[src/rtl/hazard_pkg.sv]
// Shared types for the 5-stage pipeline hazard controller.
package hazard_pkg;

    typedef enum logic [1:0] {
        RUN      = 2'b00,
        MEM_WAIT = 2'b01,
        ERROR    = 2'b10
    } mem_state_t;

    typedef enum logic [1:0] {
        FWD_RF = 2'b00,
        FWD_W  = 2'b01,
        FWD_M  = 2'b10
    } fwd_sel_t;

endpackage

[src/rtl/mem_wait_fsm.sv]
// Data-memory freeze sequencer: RUN / MEM_WAIT / ERROR with a saturating wait
// counter and a sticky timeout flag.
module mem_wait_fsm
    import hazard_pkg::*;
#(
    parameter int MAX_MEM_WAIT = 15
) (
    input  logic clk,
    input  logic rst,
    input  logic memReqM,
    input  logic memReadyM,
    output logic memFreeze,
    output logic timeoutErr
);

    localparam int CW = $clog2(MAX_MEM_WAIT + 1);
    localparam logic [CW-1:0] COUNT_MAX = CW'(MAX_MEM_WAIT);

    mem_state_t    state;
    logic [CW-1:0] count;

    // NOTE: freeze is decoded from the current state and inputs so the stall
    // lands in the very cycle the request misses, with no extra cycle.
    always_comb begin
        case (state)
            RUN:      memFreeze = memReqM && !memReadyM;
            MEM_WAIT: memFreeze = !memReadyM;
            default:  memFreeze = 1'b1;
        endcase
    end

    always_ff @(posedge clk or posedge rst) begin
        if (rst) begin
            state      <= RUN;
            count      <= '0;
            timeoutErr <= 1'b0;
        end else begin
            case (state)
                RUN: begin
                    if (memReqM && !memReadyM) begin
                        state <= MEM_WAIT;
                        count <= CW'(1);
                    end
                end
                MEM_WAIT: begin
                    if (memReadyM) begin
                        state <= RUN;
                        count <= '0;
                    end else if (count == COUNT_MAX) begin
                        state      <= ERROR;
                        timeoutErr <= 1'b1;
                    end else begin
                        count <= count + 1'b1;
                    end
                end
                default: begin
                    state      <= ERROR;
                    timeoutErr <= 1'b1;
                end
            endcase
        end
    end

endmodule

[src/rtl/pipe_hazard_ctrl.sv]
// Stall/flush/forward controller for the F-D-E-M-W pipeline with shadow copies
// of in-flight destinations. Define HAZARD_FWD_EN to enable E-stage forwarding.
module pipe_hazard_ctrl
    import hazard_pkg::*;
#(
    parameter int REG_AW       = 4,
    parameter int MAX_MEM_WAIT = 15
) (
    input  logic              clk,
    input  logic              rst,
    input  logic [REG_AW-1:0] ra1D,
    input  logic [REG_AW-1:0] ra2D,
    input  logic              use1D,
    input  logic              use2D,
    input  logic [REG_AW-1:0] wa3D,
    input  logic              regWriteD,
    input  logic              memToRegD,
    input  logic              pcSrcE,
    input  logic              memReqM,
    input  logic              memReadyM,
    output logic              stallF,
    output logic              stallD,
    output logic              stallE,
    output logic              stallM,
    output logic              flushD,
    output logic              flushE,
    output logic              flushW,
    output logic [1:0]        fwdAE,
    output logic [1:0]        fwdBE,
    output logic              timeoutErr
);

    typedef struct packed {
        logic [REG_AW-1:0] wa3;
        logic [REG_AW-1:0] ra1;
        logic [REG_AW-1:0] ra2;
        logic              use1;
        logic              use2;
        logic              reg_write;
        logic              mem_to_reg;
    } e_stage_t;

    typedef struct packed {
        logic [REG_AW-1:0] wa3;
        logic              reg_write;
        logic              mem_to_reg;
    } m_stage_t;

    typedef struct packed {
        logic [REG_AW-1:0] wa3;
        logic              reg_write;
    } w_stage_t;

    e_stage_t sh_e, from_d;
    m_stage_t sh_m, from_e;
    w_stage_t sh_w, from_m;
    logic     mem_freeze, data_hazard, hit_e;
    fwd_sel_t fwd_a, fwd_b;
    logic     unused_shadow;

    mem_wait_fsm #(.MAX_MEM_WAIT(MAX_MEM_WAIT)) u_mem_wait (
        .clk        (clk),
        .rst        (rst),
        .memReqM    (memReqM),
        .memReadyM  (memReadyM),
        .memFreeze  (mem_freeze),
        .timeoutErr (timeoutErr)
    );

    function automatic logic d_reads(input logic [REG_AW-1:0] wa, input logic rw);
        return rw && ((use1D && ra1D == wa) || (use2D && ra2D == wa));
    endfunction

    assign from_d = '{wa3: wa3D, ra1: ra1D, ra2: ra2D, use1: use1D, use2: use2D,
                      reg_write: regWriteD, mem_to_reg: memToRegD};
    assign from_e = '{wa3: sh_e.wa3, reg_write: sh_e.reg_write, mem_to_reg: sh_e.mem_to_reg};
    assign from_m = '{wa3: sh_m.wa3, reg_write: sh_m.reg_write};
    assign hit_e  = d_reads(sh_e.wa3, sh_e.reg_write);

`ifdef HAZARD_FWD_EN
    function automatic fwd_sel_t fwd_select(input logic [REG_AW-1:0] ra, input logic use_src);
        if (use_src && sh_m.reg_write && sh_m.wa3 == ra) return FWD_M;
        if (use_src && sh_w.reg_write && sh_w.wa3 == ra) return FWD_W;
        return FWD_RF;
    endfunction

    assign data_hazard   = hit_e && sh_e.mem_to_reg;
    assign fwd_a         = fwd_select(sh_e.ra1, sh_e.use1);
    assign fwd_b         = fwd_select(sh_e.ra2, sh_e.use2);
    assign unused_shadow = sh_m.mem_to_reg;
`else
    // Without forwarding, any in-flight writer blocks the reader until it retires.
    assign data_hazard   = hit_e || d_reads(sh_m.wa3, sh_m.reg_write)
                                 || d_reads(sh_w.wa3, sh_w.reg_write);
    assign fwd_a         = FWD_RF;
    assign fwd_b         = FWD_RF;
    assign unused_shadow = ^{sh_e.ra1, sh_e.ra2, sh_e.use1, sh_e.use2,
                             sh_e.mem_to_reg, sh_m.mem_to_reg};
`endif

    // NOTE: the rst term forces every enable low the instant reset asserts,
    // before any clock edge, including while the memory FSM is frozen.
    always_comb begin
        stallF = 1'b0;
        stallD = 1'b0;
        stallE = 1'b0;
        stallM = 1'b0;
        flushD = 1'b0;
        flushE = 1'b0;
        flushW = 1'b0;
        if (rst) begin
            stallF = 1'b0;
        end else if (mem_freeze) begin
            stallF = 1'b1;
            stallD = 1'b1;
            stallE = 1'b1;
            stallM = 1'b1;
            flushW = 1'b1;
        end else if (pcSrcE) begin
            flushD = 1'b1;
            flushE = 1'b1;
        end else if (data_hazard) begin
            stallF = 1'b1;
            stallD = 1'b1;
            flushE = 1'b1;
        end
    end

    assign fwdAE = rst ? FWD_RF : fwd_a;
    assign fwdBE = rst ? FWD_RF : fwd_b;

    always_ff @(posedge clk or posedge rst) begin
        if (rst) begin
            sh_e <= '0;
            sh_m <= '0;
            sh_w <= '0;
        end else begin
            if (!stallE) sh_e <= flushE ? '0 : from_d;
            if (!stallM) sh_m <= from_e;
            sh_w <= flushW ? '0 : from_m;
        end
    end

endmodule

[config.mk]
export PLATFORM = asap7
export DESIGN_NAME = pipe_hazard_ctrl
export DESIGN_NICKNAME = d
export VERILOG_FILES = /design/src/rtl/hazard_pkg.sv /design/src/rtl/mem_wait_fsm.sv /design/src/rtl/pipe_hazard_ctrl.sv
export SDC_FILE = /design/constraint.sdc
export NUM_CORES = 1
export LEC_CHECK = 0
export BUFFER_PORTS_ARGS = -buffer_cell BUFx2_ASAP7_75t_R
export CORE_ASPECT_RATIO = 0.9
export CORE_MARGIN = 1
export CORE_UTILIZATION = 60
export CORNER = WC
export DETAILED_ROUTE_END_ITERATION = 12
export GPL_TIMING_DRIVEN = 1
export MAX_ROUTING_LAYER = M5
export PLACE_DENSITY = 0.95
export SLEW_MARGIN = 15
export SYNTH_ARGS = -nofsm -noshare
export SYNTH_HDL_FRONTEND = slang
export SYNTH_SLANG_ARGS = --single-unit
[constraint.sdc]
# times in ps, capacitances in fF
create_clock -name clk -period 660 [get_ports clk]
set_input_delay 33 -clock clk [delete_from_list [all_inputs] [get_ports clk]]
set_output_delay 33 -clock clk [all_outputs]
set_load 2 [all_outputs]
==> results.md, run 1 <==
Run status:
- The flow ran to the end, and the final reports show no timing, DRC or antenna violations.

Floorplanning:
- The die outline width is 8.32 um.
- The die extent in y is 7.69 um.
- The count of standard-cell rows is 20.
- The floorplan core area is approximately 34 um2.
- For this configuration, the core starts out at a cell density of 0.637.
- 33 I/O pins were placed.
- The die covers roughly 64 um2.

STA:
- The worst pin sits at a relative slew slack of 0.212.
- The number of hold violations in the final report was 0.
- Setup violations remaining at the end of the flow were counted as 0.
- The final-report max-slew violation count is 0.
- For the pin with the worst max-slew slack, the measured transition is ~250 ps.
- The maximum clock frequency is 1840 MHz.
- Setup total negative slack on the finished layout was measured at 0 ps.
- On the final layout, the worst clock skew is 6.89 ps.
- The worst path meets setup with 117 ps of slack.
- The tightest hold margin is approximately 3.2 ps.
- Setup repair after global routing left no endpoint under its margin.
- The smallest clock period supported by the final layout is computed as 543 ps.
- The share of the cycle needed by the critical path after routing is 0.823.

Drt:
- Summed over all nets, wire length on M4 after detailed routing comes to 43 um.
- The remaining design rule violation count is 0.
- The routed layout has 1482 vias.
- The number of DRC violations after detailed-routing iteration 0 is 27.
- Dividing the detail-routed via count by the number of cells gives 6.18.
- After detailed routing, the M3 layer carries 185 um of wire.
- Summed over all layers, the routed wires come to 382 um.
- The number of detailed-route iterations in the first pass is 2.
- The count of antenna-violating nets left after detailed routing is 0.
- The routed wirelength normalized by instance count is 1.59 um.
- For this block, wires on M2 add up to 136 um.

Finish:
- The count of placed standard cells in the final layout, fillers left out is between 200 and 250.
- Once layout is done, the placed cells without fillers occupy around 26 um2.
- The number of antenna cells inserted is 0.
- Fill cells in the final layout number 184.
- The layout overhead on the synthesized area is 18.8%.
- The core occupancy in the finished layout is 0.757.
- The layout net count is 222.
- The share of post-route cells with drive strength above 1 is 0.395.

Worst setup path:
- The worst register-to-register path has a depth of 6.
- STA puts the critical path data required time at 627 ps.
- The startpoint identified for the worst register-to-register timing path is u_mem_wait.state[0].
- The reg-to-reg critical path endpoint is from_e[5].
- The worst setup path is captured at an output port.
- The data arrival at the endpoint of the critical path is between 500 and 600 ps.
- The type of the worst setup path is flip-flop to output port.
- Of all nets on the critical path, the largest fanout is 22.
- For flop-to-flop paths, the worst setup slack is 180 ps.
- The startpoint type of the worst setup path is a flip-flop.

Place:
- The half-perimeter wire length after detailed placement is between 300 and 400 um.
- The number of port buffers is 27.
- The placed instance count is 231.
- Timing analysis after detailed placement gives a worst setup slack of 196 ps.
- The placed instances occupy a cell area of 24.8 um2.
- The congestion estimate from routability-driven global placement came to 0.560.

Global routing:
- Entering global routing, the biggest net connects 23 pins.
- The global-route total usage across every layer is 0.105.
- The remaining global-route overflow is 0.
- The number of global-route vias before repair is between 1k and 1.5k.
- The first global-routing pass estimated between 600 and 700 um of wire.

Clock tree:
- The maximum clock insertion buffer count is 2.
- The clock root buffer is BUFx2_ASAP7_75t_R.
- The clock latency at the later pin of the worst-skew pair is about 71 ps.
- The number of buffers added by the clock tree synthesis step is 3.
- For this design, the sink count on the clock tree is 22.
- CTS built an H-tree with a depth of 1.
- TritonCTS built the clock tree.
- The clock-pin slew on the worst setup and hold paths is 57 ps.

Power and ir drop:
- IR analysis of the VDD net gives a maximum drop of 935 uV.
- The share of total power in sequential cells is 0.444.
- The internal power is between 40 and 50 uW.
- The combinational share of power is 0.300.
- The post-route total power is roughly 66 uW.
- The total net switching power is 19.5 uW.
- In this run the power density over the cells is 2560 nW/um2.
- Of the total power, the clock network draws 0.256.
- The switching part of the total is 0.298.
- The analysis attributes to cell leakage a power of 230 nW.

Synth:
- The synthesized area is 21.5 um2.
- Counting every instance in the synthesized netlist gives around 150.
- The mean instance size in the synthesized netlist is 0.143 um2.
- For this run, the number of Yosys warnings is 1.
- For this run, asynchronously set or reset flops after synthesis account for 1.00.
- The most numerous cell in the Yosys netlist is DFFASRHQNx1_ASAP7_75t_R.
- After synthesis, the most frequently instantiated cells are DFFASRHQNx1_ASAP7_75t_R, INVx1_ASAP7_75t_R, XOR2x2_ASAP7_75t_R, AND3x1_ASAP7_75t_R, BUFx2_ASAP7_75t_R.
- For this run, the register share of the synthesized area comes to 0.387.
- By area the synthesized netlist is led by DFFASRHQNx1_ASAP7_75t_R, XOR2x2_ASAP7_75t_R, XNOR2x2_ASAP7_75t_R, AND3x1_ASAP7_75t_R, INVx1_ASAP7_75t_R.
- The synthesized netlist contains 31 unique library cells.
- The count of state elements after synthesis is 22.
- For this run, the leading register cell type out of synthesis is DFFASRHQNx1_ASAP7_75t_R.
- The library cell occupying the most area in the post-synthesis netlist is DFFASRHQNx1_ASAP7_75t_R.
- The share of synthesized area in the top cell type comes to 0.387.

Min path:
- The worst hold path passes through 3 cells.
- The path class of the tightest hold or removal check is primary input to flip-flop.
- The capture endpoint of the worst hold path is u_mem_wait.count[3].
- The startpoint identified for the worst hold timing path is memReadyM.

Job:
- Across the run, the number of max-cap violations was 0.
## power groups by stage
stage / clock, mW / combinational, mW / sequential, mW
finish: 0.0168 / 0.0197 / 0.0291
global route: 0.0180 / 0.0205 / 0.0293
CTS: 0.0169 / 0.0196 / 0.0292
detailed placement: 0 / 0.0192 / 0.0299
global placement: 0 / 0.0188 / 0.0298
floorplan: 0 / 0.0161 / 0.0295
## worst max-delay path by stage
| stage | startpoint | to | slack [ps] | cells past startpoint |
|---|---|---|---|---|
| after global routing | u_mem_wait.state[0] | stallE | 98 | 5 |
| after detailed placement | u_mem_wait.state[0] | from_e[5] | 196 | 6 |
| after CTS | u_mem_wait.state[0] | stallE | 122 | 5 |
| final | u_mem_wait.state[0] | flushW | 117 | 5 |
| after floorplan | sh_w[3] | stallF | 258 | 6 |
| after global placement | u_mem_wait.state[0] | from_e[2] | 208 | 6 |
## flip-flops by register name, summed over array words and instances (netlist names)
name	cells
u_mem_wait.timeoutErr	1
from_m	5
sh_w	5
u_mem_wait.state	2
u_mem_wait.count	4
from_e	5
## cells by family (layout without fill, tap and decap cells)
logic type      count (synthesis)  in the layout  synth area share
simple gates                   39             39             0.164
other cells                     2             26           0.00406
compound gates                 31             31             0.172
flops                          22             22             0.387
buf+inv                        32             57            0.0866
xor+xnor                       25             25             0.187
## timing repair
item	in CTS	in global routing
gates resized for setup	0	0
setup buffers	0	0
hold buffers	5	0
endpoints found under the hold margin	5	0
## routing by layer
| metal | GRT usage | vias to the layer above | share of wire |
|---|---|---|---|
| M6 | - | 0 | 0 |
| M1 | - | 562 | - |
| M7 | - | - | 0 |
| M5 | 0.0270 | 0 | 0.045 |
| M2 | 0.178 | 801 | 0.36 |
| M4 | 0.0277 | 19 | 0.11 |
| M3 | 0.162 | 100 | 0.48 |
## area by class of cell
cell class	count	area (um2)	area share
clock buffers	4	0.394	0.0154
multi-input cells	95	11.3	0.440
tie cells	26	1.14	0.0444
repair buffers	33	2.41	0.0940
well taps	40	1.17	0.0456
flip-flops and latches	22	8.34	0.326
inverters	20	0.904	0.0353
## worst max-delay path, cell delays in order (launching register included)
cell	delay [ps]
DFFASRHQNx1_ASAP7_75t_R	124
INVx2_ASAP7_75t_R	33
OAI21x1_ASAP7_75t_R	39
AO21x1_ASAP7_75t_R	46
INVx1_ASAP7_75t_R	116
BUFx2_ASAP7_75t_R	75
## cells in the final DEF, fill, tap and decap left out, drive strengths merged
cell type  count
BUF           37
DFFASRHQN     22
TIEHI         22
INV           20
XOR2          16
AND3          13
XNOR2          9
NAND2          7
AO21           7
OA21           6
OR3            5
AO22           5
NOR2           5
OAI21          4
TIELO          4
OR4            3
AOI22          3
AND4           2
AOI21          2
AND2           2
AOI211         2
AND5           1
OA211          1
OR2            1
OAI22          1
Power figures use the tool's default switching activity.
==> run 2: changes to the inputs <==
Settings changed: CORE_UTILIZATION 60 to 50, PLACE_DENSITY 0.95 to 0.87.
Clock period 660 ps to 470 ps, I/O delays scaled along.
==> results.md, run 2 (same netlist as run 1, synthesis figures left out) <==
Clock tree:
- The clock latency at the later pin of the worst-skew pair is 69 ps (was 71 ps).
- The number of buffers added by the clock tree synthesis step is 3 (unchanged).
- The clock tree from TritonCTS is built (unchanged).
- The TritonCTS sink count was 22 (unchanged).
- The number of H-tree branching levels is 1 (unchanged).
- The maximum clock insertion buffer count is 2 (unchanged).
- The clock-pin slew on the worst setup and hold paths is 55 ps (was 57 ps).
- The clock root buffer is BUFx2_ASAP7_75t_R (unchanged).

Drt:
- The total number of vias is 1468 (was 1482).
- The sum of routed wire length over all layers is 356 um (was 382 um).
- The number of vias per cell after detailed routing is 5.85 (was 6.18).
- The remaining design rule violation count was 0 (unchanged).
- The length of routed M4 wiring was 44 um (was 43 um).
- The wire length the detailed router placed on M2 came to 140 um (was 136 um).
- The M3 wirelength from detailed routing is 158 um (was 185 um).
- The number of detailed-route iterations in the first pass was 4 (was 2).
- The routed wirelength normalized by instance count is 1.42 um (was 1.59 um).
- The count of antenna-violating nets left after detailed routing is 0 (unchanged).
- The number of DRC violations after detailed-routing iteration 0 is 43 (was 27).

Floorplanning:
- The die extent in y came to 8.23 um (was 7.69 um).
- The floorplan core area is 40.7 um2 (was 33.8 um2).
- The starting density of the core is 0.529 (was 0.637).
- The full die area was 73.4 um2 (was 63.9 um2).
- The number of ports placed on the die boundary is 33 (unchanged).
- The count of standard-cell rows is 22 (was 20).
- The die outline width is 8.92 um (was 8.32 um).

Worst setup path:
- The data required time of the worst path was 447 ps (was 627 ps).
- The register-to-register path setup slack is 72 ps (was 180 ps).
- The worst reg2reg path depth came to 6 (unchanged).
- The reg-to-reg critical path endpoint is from_e[1] (was from_e[5]).
- The number of buffers and inverters on the critical path was 1 (was 3).
- The startpoint type of the worst setup path is a flip-flop (unchanged).
- The peak per-stage delay on the critical path is 111 ps (was 124 ps).
- The worst reg2reg path startpoint is sh_w[3] (was u_mem_wait.state[0]).
- The capturing element type of the critical path is an output port (unchanged).
- The type of the worst setup path is flip-flop to output port (unchanged).
- The peak fanout along the critical path is 2 (was 22).
- The family with the most delay on the worst path is simple AND/OR/NAND/NOR gates (was buffers and inverters).
- The highest-delay cell along the critical path is DFFASRHQNx1_ASAP7_75t_R (unchanged).
- Ordered list of cells on the worst path: XNOR2x2 > OR3x1 > OR4x1 > AND3x2 > AOI211x1 > BUFx3 (was INVx2 > OAI21x1 > AO21x1 > INVx1 > BUFx2).
- The data arrival at the endpoint of the critical path is 444 ps (was 510 ps).

Place:
- The placer's final routability congestion estimate is 0.590 (was 0.560).
- The half-perimeter wire length after detailed placement is 291 um (was 318 um).
- The placed cell area is 25.2 um2 (was 24.8 um2).
- The number of port buffers is 27 (unchanged).

Power and ir drop:
- The total power density per cell area was 3490 nW/um2 (was 2560 nW/um2).
- The leakage component of the power is 244 nW (was 230 nW).
- The largest vdd supply drop is 1480 uV (was 935 uV).

Min path:
- The hold path depth is 3 (unchanged).
- The capture endpoint of the worst hold path is from_e[1] (was u_mem_wait.count[3]).
- The startpoint of the most critical hold path is regWriteD (was memReadyM).
- The classification of the worst-slack hold path was primary input to flip-flop (unchanged).

Global routing:
- The number of global-route vias before repair is 1353 (was 1419).
- The wire length of the first global-routing pass is 584 um (was 644 um).
- The global-route total usage across every layer is 0.0810 (was 0.105).
- The remaining global-route overflow is 0 (unchanged).
- The maximum number of pins on one net before global-route repair was 23 (unchanged).

STA:
- The slew of the pin with the lowest slew margin is 144 ps (was 252 ps).
- The number of setup violations in the final report is 0 (unchanged).
- The worst-case clock skew is 6.37 ps (was 6.89 ps).
- Dividing the final minimum period by the clock period gives 0.994.
- Unrepaired setup endpoints after global routing: true (was false).
- The number of hold violations in the final report was 0 (unchanged).
- The maximum clock frequency is 2140 MHz.
- The final-report max-slew violation count is 0 (unchanged).
- The clock period minus worst slack is 467 ps.
- The worst-case headroom to the max-slew limit is 0.549 (was 0.212).

Finish:
- The core occupancy in the finished layout is 0.647 (was 0.757).
- The layout net count came to 229 (was 222).
- The most frequent standard cell in the layout excluding fill and tap cells is BUFx2_ASAP7_75t_R (unchanged).
- Commonest cells after routing, fill and taps aside: BUFx2_ASAP7_75t_R, DFFASRHQNx1_ASAP7_75t_R, TIEHIx1_ASAP7_75t_R (unchanged).
- The number of fill cells is 215 (was 184).
- The post-route cell area is 26.4 um2 (was 25.6 um2).
- The share of post-route cells with drive strength above 1 came to 0.420 (was 0.395).
- The layout overhead on the synthesized area was 22.3% (was 18.8%).
- The number of antenna cells inserted is 0 (unchanged).

Run status:
- Status: completed (unchanged).

Job:
- The number of max-cap violations came to 0 (unchanged).
==> run 2: stage by stage <==
stage	TNS, ps	total power [mW]	hold slack [ps]	setup slack (ps)	std cells
global placement	0	0.0685	66.5	65.4	238
CTS	-4.49	0.0919	5.89	-2.34	249
floorplan	0	0.0641	38.9	77.2	175
global route	-31.8	0.0950	2.37	-13.7	251
detailed placement	0	0.0689	67.0	56.5	238
finish	0	0.0920	6.99	2.77	251
==> run 2: per-layer routing <==
layer	global-route usage	share of wire	vias up
M1	-	-	577
M2	0.148	0.39	786
M3	0.117	0.44	86
M4	0.0222	0.12	19
M5	0.0183	0.034	0
M6	-	0	0
M7	-	0	-
==> run 2: final cells by class <==
class                   count  area, um2  area share
multi-input cells          95       11.3       0.427
inverters                  20      0.919      0.0348
tie cells                  26       1.14      0.0431
well taps                  44       1.28      0.0487
clock buffers               4      0.394      0.0149
flip-flops and latches     22       8.34       0.316
repair buffers             40       3.03       0.115
==> run 2: worst max path at each step <==
| stage | slack, ps | startpoint | cells after the start | to |
|---|---|---|---|---|
| finish | 3 | sh_w[3] | 6 | stallD |
| global route | -14 | sh_w[3] | 6 | stallD |
| floorplan | 77 | sh_w[3] | 6 | stallF |
| global placement | 65 | u_mem_wait.state[0] | 7 | from_m[1] |
| CTS | -2 | sh_w[3] | 6 | stallD |
| detailed placement | 56 | u_mem_wait.state[0] | 7 | from_m[2] |
==> run 2: power by group <==
group	internal (mW)	switching (mW)
sequential	0.0375	0.00335
combinational	0.0166	0.0112
clock	0.0107	0.0124
==> run 2: worst register-to-register path, delay by kind of cell (launching register included) <==
kind,cells,stage delay (ps)
AO/OA/AOI/OAI,1,45
AND/OR/NAND/NOR,3,146
buffers and inverters,1,34
flip-flops,1,111
XOR/XNOR,1,62
==> run 2: what timing repair did <==
action / CTS / global route
pin swaps: 0 / 5
resized for setup: 1 / 6
setup endpoints to repair: 5 / 6
gates cloned: 0 / 0
setup buffers: 1 / 2
endpoints found under the hold margin: 6 / 0
hold buffers: 6 / 0
